==> src/rtl/uart_rx_simple.sv <==
// -----------------------------------------------------------------------------
// uart_rx_simple
//   UART receiver. It brings the asynchronous serial_rx line into the clock
//   domain through a two-flop synchroniser and detects start bits. It samples
//   each bit at its centre and delivers the 8-bit payload with a one-cycle
//   valid strobe and parity/framing error flags.
//
// Parameters
//   CLK_FREQ_HZ : system clock frequency in Hz
//   BAUD_RATE   : line rate; CLKS_PER_BIT = CLK_FREQ_HZ / BAUD_RATE (>= 4)
//   PARITY      : 0 = none, 1 = odd, 2 = even
//   STOP        : number of stop bits, 1 or 2
//
// Ports
//   clk            in   system clock, rising edge
//   rst            in   asynchronous active-high reset
//   serial_rx      in   asynchronous serial line, idle high
//   rx_byte        out  last received payload (LSB received first)
//   byte_valid     out  one-cycle strobe: rx_byte / parity_err / frame_err valid
//   receiving_byte out  high from confirmed start bit until frame end
//   parity_err     out  parity mismatch on the frame that raised byte_valid
//   frame_err      out  a stop bit was sampled low on that frame
//   dbg_state      out  current FSM state encoding (state_t), for observation
//
// Handshake: byte_valid is a pure strobe with no back-pressure. rx_byte and
// the flags are held until the next strobe. The consumer must take them
// before the next frame completes.
// -----------------------------------------------------------------------------
module uart_rx_simple #(
  parameter int CLK_FREQ_HZ = 33330000,
  parameter int BAUD_RATE   = 115200,
  parameter int PARITY      = 0,
  parameter int STOP        = 1
) (
  input  logic       clk,
  input  logic       rst,
  input  logic       serial_rx,
  output logic [7:0] rx_byte,
  output logic       byte_valid,
  output logic       receiving_byte,
  output logic       parity_err,
  output logic       frame_err,
  output logic [2:0] dbg_state
);

  localparam int CLKS_PER_BIT = CLK_FREQ_HZ / BAUD_RATE;
  localparam int CNT_W        = $clog2(CLKS_PER_BIT);

  // Last count of a full bit period, and the count at which the start bit
  // centre is reached (half a bit after the synchronised falling edge).
  localparam logic [CNT_W-1:0] CNT_LAST  = CNT_W'(CLKS_PER_BIT - 1);
  localparam logic [CNT_W-1:0] CNT_MID   = CNT_W'(CLKS_PER_BIT / 2 - 1);
  localparam logic [2:0]       STOP_LAST = 3'(STOP - 1);
  localparam logic             PAR_ODD   = (PARITY == 1);
  localparam logic             HAS_PAR   = (PARITY != 0);

  typedef enum logic [2:0] {
    S_IDLE   = 3'd0,
    S_START  = 3'd1,
    S_DATA   = 3'd2,
    S_PARITY = 3'd3,
    S_STOP   = 3'd4,
    S_BREAK  = 3'd5
  } state_t;

  // ---------------------------------------------------------------------------
  // Registers
  // ---------------------------------------------------------------------------
  logic             r_sync1;
  logic             r_rx_s;
  state_t           r_state;
  logic [CNT_W-1:0] r_cnt;
  logic [2:0]       r_bit_idx;
  logic [7:0]       r_shift;
  logic             r_perr;
  logic             r_ferr;
  logic [7:0]       r_rx_byte;
  logic             r_byte_valid;
  logic             r_receiving;
  logic             r_parity_err;
  logic             r_frame_err;

  // ---------------------------------------------------------------------------
  // Next-state values
  // ---------------------------------------------------------------------------
  state_t           w_state_nxt;
  logic [CNT_W-1:0] w_cnt_nxt;
  logic [2:0]       w_bit_idx_nxt;
  logic [7:0]       w_shift_nxt;
  logic             w_perr_nxt;
  logic             w_ferr_nxt;
  logic [7:0]       w_rx_byte_nxt;
  logic             w_byte_valid_nxt;
  logic             w_receiving_nxt;
  logic             w_parity_err_nxt;
  logic             w_frame_err_nxt;
  logic             w_tick;
  logic             w_ferr_now;

  // A full-bit sample point in DATA / PARITY / STOP.
  assign w_tick = (r_cnt == CNT_LAST);

  // ---------------------------------------------------------------------------
  // Input synchroniser. It resets to the idle (high) line level so that
  // reset release does not look like a start edge.
  // ---------------------------------------------------------------------------
  always_ff @(posedge clk or posedge rst) begin
    if (rst) begin
      r_sync1 <= 1'b1;
      r_rx_s  <= 1'b1;
    end else begin
      r_sync1 <= serial_rx;
      r_rx_s  <= r_sync1;
    end
  end

  // ---------------------------------------------------------------------------
  // State and datapath registers
  // ---------------------------------------------------------------------------
  always_ff @(posedge clk or posedge rst) begin
    if (rst) begin
      r_state      <= S_IDLE;
      r_cnt        <= '0;
      r_bit_idx    <= '0;
      r_shift      <= '0;
      r_perr       <= 1'b0;
      r_ferr       <= 1'b0;
      r_rx_byte    <= '0;
      r_byte_valid <= 1'b0;
      r_receiving  <= 1'b0;
      r_parity_err <= 1'b0;
      r_frame_err  <= 1'b0;
    end else begin
      r_state      <= w_state_nxt;
      r_cnt        <= w_cnt_nxt;
      r_bit_idx    <= w_bit_idx_nxt;
      r_shift      <= w_shift_nxt;
      r_perr       <= w_perr_nxt;
      r_ferr       <= w_ferr_nxt;
      r_rx_byte    <= w_rx_byte_nxt;
      r_byte_valid <= w_byte_valid_nxt;
      r_receiving  <= w_receiving_nxt;
      r_parity_err <= w_parity_err_nxt;
      r_frame_err  <= w_frame_err_nxt;
    end
  end

  // ---------------------------------------------------------------------------
  // Next-state / datapath logic
  // ---------------------------------------------------------------------------
  always_comb begin
    w_state_nxt      = r_state;
    w_cnt_nxt        = r_cnt + CNT_W'(1);
    w_bit_idx_nxt    = r_bit_idx;
    w_shift_nxt      = r_shift;
    w_perr_nxt       = r_perr;
    w_ferr_nxt       = r_ferr;
    w_rx_byte_nxt    = r_rx_byte;
    w_byte_valid_nxt = 1'b0;
    w_receiving_nxt  = r_receiving;
    w_parity_err_nxt = r_parity_err;
    w_frame_err_nxt  = r_frame_err;
    w_ferr_now       = 1'b0;

    case (r_state)
      S_IDLE: begin
        w_cnt_nxt = '0;
        if (!r_rx_s) begin
          w_state_nxt = S_START;
        end
      end

      // Check the line again at the start-bit centre. A high level there
      // means the low pulse was a glitch. In that case, return to IDLE
      // without touching any output.
      S_START: begin
        if (r_cnt == CNT_MID) begin
          w_cnt_nxt = '0;
          if (!r_rx_s) begin
            w_receiving_nxt = 1'b1;
            w_bit_idx_nxt   = '0;
            w_state_nxt     = S_DATA;
          end else begin
            w_state_nxt = S_IDLE;
          end
        end
      end

      // From here on, every tick is one bit centre later than the previous
      // one, because the counter was restarted at the start-bit centre.
      S_DATA: begin
        if (w_tick) begin
          w_cnt_nxt   = '0;
          w_shift_nxt = {r_rx_s, r_shift[7:1]};
          if (r_bit_idx == 3'd7) begin
            w_bit_idx_nxt = '0;
            w_perr_nxt    = 1'b0;
            w_ferr_nxt    = 1'b0;
            w_state_nxt   = HAS_PAR ? S_PARITY : S_STOP;
          end else begin
            w_bit_idx_nxt = r_bit_idx + 3'd1;
          end
        end
      end

      // Odd parity expects an odd total of ones over data and parity bit.
      // Even parity expects an even total.
      S_PARITY: begin
        if (w_tick) begin
          w_cnt_nxt   = '0;
          w_perr_nxt  = ((^r_shift) ^ r_rx_s) != PAR_ODD;
          w_state_nxt = S_STOP;
        end
      end

      S_STOP: begin
        if (w_tick) begin
          w_cnt_nxt  = '0;
          w_ferr_now = r_ferr | ~r_rx_s;
          w_ferr_nxt = w_ferr_now;
          if (r_bit_idx == STOP_LAST) begin
            w_bit_idx_nxt    = '0;
            w_rx_byte_nxt    = r_shift;
            w_parity_err_nxt = r_perr;
            w_frame_err_nxt  = w_ferr_now;
            w_byte_valid_nxt = 1'b1;
            w_receiving_nxt  = 1'b0;
            // A low stop bit may be a line held in break. Wait for the line
            // to return high, so it is not decoded again as 0x00 frames.
            w_state_nxt      = w_ferr_now ? S_BREAK : S_IDLE;
          end else begin
            w_bit_idx_nxt = r_bit_idx + 3'd1;
          end
        end
      end

      S_BREAK: begin
        w_cnt_nxt = '0;
        if (r_rx_s) begin
          w_state_nxt = S_IDLE;
        end
      end

      default: begin
        w_cnt_nxt   = '0;
        w_state_nxt = S_IDLE;
      end
    endcase
  end

  // ---------------------------------------------------------------------------
  // Outputs
  // ---------------------------------------------------------------------------
  assign rx_byte        = r_rx_byte;
  assign byte_valid     = r_byte_valid;
  assign receiving_byte = r_receiving;
  assign parity_err     = r_parity_err;
  assign frame_err      = r_frame_err;
  assign dbg_state      = r_state;

endmodule

==> config.mk <==
export PLATFORM = asap7
export DESIGN_NAME = uart_rx_simple
export DESIGN_NICKNAME = d
export VERILOG_FILES = /design/src/rtl/uart_rx_simple.sv
export SDC_FILE = /design/constraint.sdc
export NUM_CORES = 1
export LEC_CHECK = 0
export ABC_AREA = 1
export BUFFER_PORTS_ARGS = -buffer_cell BUFx2_ASAP7_75t_R
export CAP_MARGIN = 40
export CORE_MARGIN = 1
export CORE_UTILIZATION = 60
export CORNER = WC
export CTS_CLUSTER_DIAMETER = 15
export DETAILED_ROUTE_END_ITERATION = 6
export HOLD_SLACK_MARGIN = 2.0
export PLACE_DENSITY = 0.9
export SYNTH_ARGS = -nofsm -noshare
export SYNTH_HDL_FRONTEND = slang
export SYNTH_SLANG_ARGS = --single-unit
==> constraint.sdc <==
# times in ps, capacitances in fF
create_clock -name clk -period 790 [get_ports clk]
set_clock_uncertainty 10 [all_clocks]
set_input_delay 79 -clock clk [delete_from_list [all_inputs] [get_ports clk]]
set_output_delay 79 -clock clk [all_outputs]
set_load 0.5 [all_outputs]
==> results of run 1 <==
## logic make-up after synthesis
group	count (synthesis)
simple gates	110
compound gates	47
buf+inv	46
flops	39
xor+xnor	5
other cells	1
## cell usage after synthesis (3+ instances only)
library cell  number  area share
DFFASRHQNx1       39        0.41
INVx1             34       0.041
NAND2x1           34       0.082
NOR2x1            21       0.051
OAI21x1           19       0.061
OA21x2             9       0.025
OR3x1              9       0.022
AOI21x1            8       0.026
NAND2x2            8       0.032
NAND3x1            8       0.035
AND3x4             6       0.034
AO21x1             6       0.015
NOR2x2             6       0.024
AND2x2             4      0.0097
AND3x1             4      0.0097
INVx2              4      0.0065
NOR3x1             4       0.018
AO21x2             3      0.0085
BUFx6f             3       0.012
XOR2x2             3       0.013
## stage by stage
stage	area, µm²	setup WS (ps)	instances	utilization	power, mW
2_1_floorplan	37.82	369.4	286	-	0.03078
3_3_place_gp	39.89	319.1	354	0.6833	0.03117
3_5_place_dp	39.89	311.8	354	0.6833	0.03123
4_1_cts	40.78	302.1	364	0.6986	0.05695
5_1_grt	40.78	290.2	364	0.6986	0.05836
6_report	40.78	303.6	364	0.6986	0.05640
## routing by layer
| metal | vias up | global-route usage |
|---|---|---|
| M1 | 857 | - |
| M2 | 1178 | 0.1623 |
| M3 | 93 | 0.1382 |
| M4 | 14 | 0.01898 |
| M5 | 0 | 0.01891 |
| M6 | 0 | 0 |
| M7 | - | 0 |
## worst min-delay path, delay by kind of cell
family	cells	cell delay, ps
buf+inv	3	75
## power by group through the flow
stage          registers [mW]  logic (mW)  clock network, mW
2_1_floorplan          0.0274     0.00340                  0
3_3_place_gp           0.0274     0.00379                  0
3_5_place_dp           0.0274     0.00384                  0
4_1_cts                0.0265     0.00396             0.0265
5_1_grt                0.0265     0.00430             0.0276
6_report               0.0265     0.00402             0.0259
## final cells by class
cell class | count | area (µm²) | area share
Inverter | 41 | 2.012 | 0.04934
Multi-Input combinational cell | 162 | 18.52 | 0.4541
Timing Repair Buffer | 19 | 1.385 | 0.03396
Sequential cell | 39 | 14.78 | 0.3625
Clock buffer | 6 | 0.5686 | 0.01394
Clock inverter | 2 | 0.1750 | 0.004290
Tie cell | 39 | 1.706 | 0.04183
Tap cell | 56 | 1.633 | 0.04004
## final timing paths
| path | start | end | slack [ps] |
|---|---|---|---|
| worst max-delay path | r_cnt[4]$_DFF_PP0_ | dbg_state[0]$_DFFE_PP0P_ | 304 |
| worst min-delay path | serial_rx | r_sync1$_DFF_PP1_ | 30 |
| worst max register to register | r_cnt[4]$_DFF_PP0_ | dbg_state[0]$_DFFE_PP0P_ | 304 |
| worst min register to register | r_sync1$_DFF_PP1_ | r_rx_s$_DFF_PP1_ | 59 |
| max in group asynchronous | rst | r_rx_s$_DFF_PP1_ | 609 |
| min in group asynchronous | rst | rx_byte[2]$_DFFE_PP0P_ | 46 |
## registers in the layout, indices dropped and copies added, names as in the netlist
| register | count |
|---|---|
| parity_err | 1 |
| r_perr | 1 |
| receiving_byte | 1 |
| r_cnt | 9 |
| dbg_state | 3 |
| r_ferr | 1 |
| r_rx_s | 1 |
| frame_err | 1 |
| byte_valid | 1 |
| r_shift | 8 |
| r_bit_idx | 3 |
| rx_byte | 8 |
| r_sync1 | 1 |
==> impl_metrics.tcl, run 1 <==
set metrics [dict create \
    grt_usage 0.06934 \
    avgViaCountPerCell 5.885 \
    wl_m4_um 35 \
    crit_required_ps 833 \
    num_io_pins 18 \
    ys_warn_count 1 \
    synth_seq_area_share 0.4089 \
    pwr-share-clk 0.460 \
    status "complete, no violations" \
    grt_pass1_vias 2039 \
    synthAdderAreaFrac 0 \
    worstSkewPairLatency_ps 80 \
    worstSetupPathType "reg2reg" \
    cts_hold_buf 2 \
    die_y_um 9.762 \
    fillCellCount 306 \
    htreeDepth 2 \
    p_switching_mw 0.01870 \
    p_int_mw 0.03724 \
    min_delay_path_depth 3 \
    cts-root-buf "BUFx2" \
    max_freq_mhz 2056 \
    drive_gt1_frac 0.2630 \
    finalCritPeriodShare 0.6158 \
    crit_chain "NAND2x1, NOR2x2, INVx1, NOR2x1, OAI21x1, OAI21x1, NAND2x2" \
    dp_hpwl_um 392.4 \
    tightest_slew_ps 266.4 \
    hold_viol 0 \
    cts_setup_buffers 0 \
    diodes 0 \
    min_path_type "in2reg" \
    dieWidth_um 9.762 \
    final_nets 310 \
    synth_area_um2 36.16 \
    wl_um 506 \
    coreArea_um2 58.38 \
    fin_setup_tns_ps 0 \
    cts_sinks 39 \
    drv_cap 0 \
    gp_congestion 0.5015 \
    finalSetupViolCount 0 \
    critPathArrivalTime_ps 529 \
    rsz0062_at_grt "no" \
    max_stage_delay_ps 122 \
    holdWs_ps 30.50 \
    globalRouteOverflowTotal 0 \
    synthSimpleGateAreaFrac 0.3456 \
    peakVddDrop_mv 0.7046 \
    drcViolationCount 0 \
    num_vias 2142 \
    final_cell_mix "DFFASRHQNx1 (39), TIEHIx1 (39), NAND2x1 (34), INVx1 (33), BUFx2 (24)" \
    p_leak_nw 462.8 \
    synth_comb_area_leader "simple AND/OR/NAND/NOR gates" \
    path_common_cell "OAI21x1" \
    cp.depth 7 \
    m2_length_um 206 \
    async_reset_ff_frac 1.000 \
    wl_per_cell_um 1.390 \
    ant_nets 0 \
    syn_avg_cell_area_um2 0.1458 \
    drt_iter0_markers 23 \
    synthCells 248 \
    critPathTopFamily "simple AND/OR/NAND/NOR gates" \
    m3WireLength_um 256 \
    ys.flop_type "DFFASRHQNx1" \
    endpoint_kind "flip-flop" \
    cp-start-kind "flip-flop" \
    drv_slew 0 \
    worstPathMaxFanout 11 \
    top_layer "M5" \
    path_clk_slew_ps 57 \
    drt-pass1-iter-count 2 \
    die-area_um2 95.30 \
    rows 28 \
    ys_ff_latch 39 \
    synth_xor_area_frac 0.02218 \
    cts_tree "done" \
    ctsResizeCount 0 \
    cts_buffers 5 \
    cts.path.max_buffers 2 \
    switching_share 0.3316 \
    grt_max_degree 40 \
    cellPowerDensity_nw_per_um2 1383 \
    power.share.combinational 0.071 \
    sequentialPowerShare 0.469 \
    initial_core_util 0.6194 \
    syn_to_final_growth_pct 12.78 \
    slowest_stage "DFFASRHQNx1" \
    synth_compound_area_frac 0.1444 \
    finalCriticalPeriod_ps 486.4 \
    slew_headroom 0.1674 \
    cp_num_buf_inv 1 \
    io_buffers 17 \
    rr_worst_depth 7 \
    synth_cell_types 33 \
    grt_pass1_wl_um 876 \
]
Note: power is estimated with default switching activity, not from simulation.
==> inputs of run 2 (changes only) <==
- CORE_UTILIZATION: 60 -> 55
- PLACE_DENSITY: 0.9 -> 0.87
- clock period: 790 -> 425 ps (I/O delays scaled with it)
==> run 2 against run 1 <==
Effect of this change: utilization grew 1.0 points; sequential power grew 85%; first-iteration DRC count grew 83%; wire length grew 20%; critical path depth grew 1; largest power group unchanged.
==> impl_metrics.tcl, run 2 (synthesis gave the netlist of run 1 again) <==
set metrics [dict create \
    max_stage_delay_ps 115 \
    power_mw 0.09675 \
    rows 29 \
    drcViolationCount 0 \
    fin_setup_tns_ps 0 \
    dieWidth_um 10.11 \
    fillCellCount 320 \
    worstPathMaxFanout 7 \
    crit_start "r_cnt[8]$_DFF_PP0_" \
    pwr-share-clk 0.408 \
    switching_share 0.3535 \
    cts_tree "done" \
    m3WireLength_um 333 \
    ant_nets 0 \
    cp-start-kind "flip-flop" \
    hp-start "serial_rx" \
    num_vias 2442 \
    instances_no_fill 410 \
    diodes 0 \
    r2r_slack_ps 9 \
    reg2reg_from "r_cnt[8]$_DFF_PP0_" \
    drive_gt1_frac 0.3665 \
    final_cell_mix "BUFx2 (56), DFFASRHQNx1 (39), TIEHIx1 (39), NAND2x1 (32), INVx1 (32)" \
    r2r_end "r_shift[4]$_DFFE_PP0P_" \
    slew_headroom 0.5924 \
    drt-pass1-iter-count 2 \
    die-area_um2 102.2 \
    setup_slack_ps 8.858 \
    wl_um 607 \
    finalSetupViolCount 0 \
    die_y_um 10.11 \
    grt_pass1_wl_um 1003 \
    initial_core_util 0.5739 \
    max_freq_mhz 2403 \
    p_int_mw 0.06199 \
    htreeDepth 2 \
    worstSkewPairLatency_ps 81 \
    grt_max_degree 22 \
    wl_per_cell_um 1.480 \
    crit_required_ps 466 \
    grt_pass1_vias 2237 \
    utilization 0.7089 \
    tightest_slew_ps 130.4 \
    syn_to_final_growth_pct 23.51 \
    finalCritPeriodShare 0.9792 \
    p_switching_mw 0.03420 \
    peakVddDrop_mv 1.076 \
    drv_cap 0 \
    holdWs_ps 19.74 \
    largest-register "r_cnt" \
    m2_length_um 213 \
    design_area_um2 44.66 \
    crit_chain "INVx2, NAND2x2, NOR2x2, NAND2x2, BUFx2, BUFx2, OR3x1, OAI21x1" \
    grt_usage 0.07692 \
    final_common_cell "BUFx2" \
    wl_m4_um 46 \
    min_path_type "in2reg" \
    drv_slew 0 \
    hold_viol 0 \
    sequentialPowerShare 0.507 \
    globalRouteOverflowTotal 0 \
    rr_worst_depth 8 \
    status "complete, no violations" \
    drt_iter0_markers 42 \
    dp.cells 381 \
    final_nets 355 \
    endpoint_kind "flip-flop" \
    avgViaCountPerCell 5.956 \
    path_clk_slew_ps 58 \
    io_buffers 17 \
    num_io_pins 18 \
    critPathTopFamily "simple AND/OR/NAND/NOR gates" \
    worstSetupPathType "reg2reg" \
    slowest_stage "DFFASRHQNx1" \
    cellPowerDensity_nw_per_um2 2166 \
    cts.path.max_buffers 2 \
    largest_reg_flops 9 \
    min_to "r_sync1$_DFF_PP1_" \
    pre_cts_slack_ps -26.81 \
    cts_buffers 5 \
    cp_num_buf_inv 3 \
    cts-root-buf "BUFx2" \
    gp_congestion 0.5123 \
    critPathArrivalTime_ps 457 \
    place_area_um2 41.86 \
    min_delay_path_depth 4 \
    finalCriticalPeriod_ps 416.1 \
    cts_sinks 39 \
    power.share.combinational 0.085 \
    dp_hpwl_um 443.6 \
    p_leak_nw 548.4 \
    coreArea_um2 63.00 \
    top_layer "M5" \
]
## run 2: cell types whose count changed in the layout (fill, tap and decap cells not counted), moves of 2 or more
| cell | previous run | this run |
|---|---|---|
| BUFx3 | 0 | 7 |
| NAND2x1 | 34 | 32 |
| NOR2x1 | 21 | 19 |
| NOR2x2 | 6 | 10 |
| BUFx2 | 24 | 56 |
| BUFx6f | 0 | 3 |
| NAND2x2 | 8 | 10 |
## run 2: cell type report
cell class                 instances  area [µm²]  share of cell area
clock buffer                       5      0.3645            0.008162
clock inverter                     2      0.1604            0.003591
inverter                          41       2.027             0.04538
multi-input combinational        165       19.16              0.4290
sequential                        39       14.78              0.3310
tap                               58       1.691             0.03787
tie                               39       1.706             0.03820
timing repair buffer              61       4.768              0.1068
## run 2: worst register-to-register path: cells and delay by family (launching register included)
kind / cells / stage delay, ps
flip-flops: 1 / 115
AO/OA/AOI/OAI: 1 / 14
buffers and inverters: 3 / 116
AND/OR/NAND/NOR: 4 / 132
## run 2: timing repair
action                     4_1_cts  5_1_grt
gates cloned                     2        1
resized for setup                3        7
setup buffers                    3       11
hold buffers                     5        0
setup endpoints to repair       26       26
hold endpoints to repair        19        0
pin swaps                        5        9
## run 2: power groups by stage
stage | combinational [mW] | clock, mW | sequential (mW)
3_3_place_gp | 0.00739 | 0 | 0.0508
2_1_floorplan | 0.00600 | 0 | 0.0508
3_5_place_dp | 0.00745 | 0 | 0.0508
5_1_grt | 0.00867 | 0.0418 | 0.0491
6_report | 0.00818 | 0.0395 | 0.0490
4_1_cts | 0.00806 | 0.0400 | 0.0491
## run 2: worst max-delay path by stage
stage,cells after the start,end
after floorplan,7,rx_byte[4]$_DFFE_PP0P_
after global placement,9,r_cnt[7]$_DFF_PP0_
after detailed placement,9,r_cnt[7]$_DFF_PP0_
after CTS,6,rx_byte[7]$_DFFE_PP0P_
after global routing,10,dbg_state[1]$_DFFE_PP0P_
final,8,r_shift[4]$_DFFE_PP0P_
## run 2: routing by layer
layer	GRT usage	up-vias
M1	-	950
M2	0.1582	1361
M5	0.02156	0
M6	0	0
M4	0.02068	11
M7	0	-
M3	0.1711	120
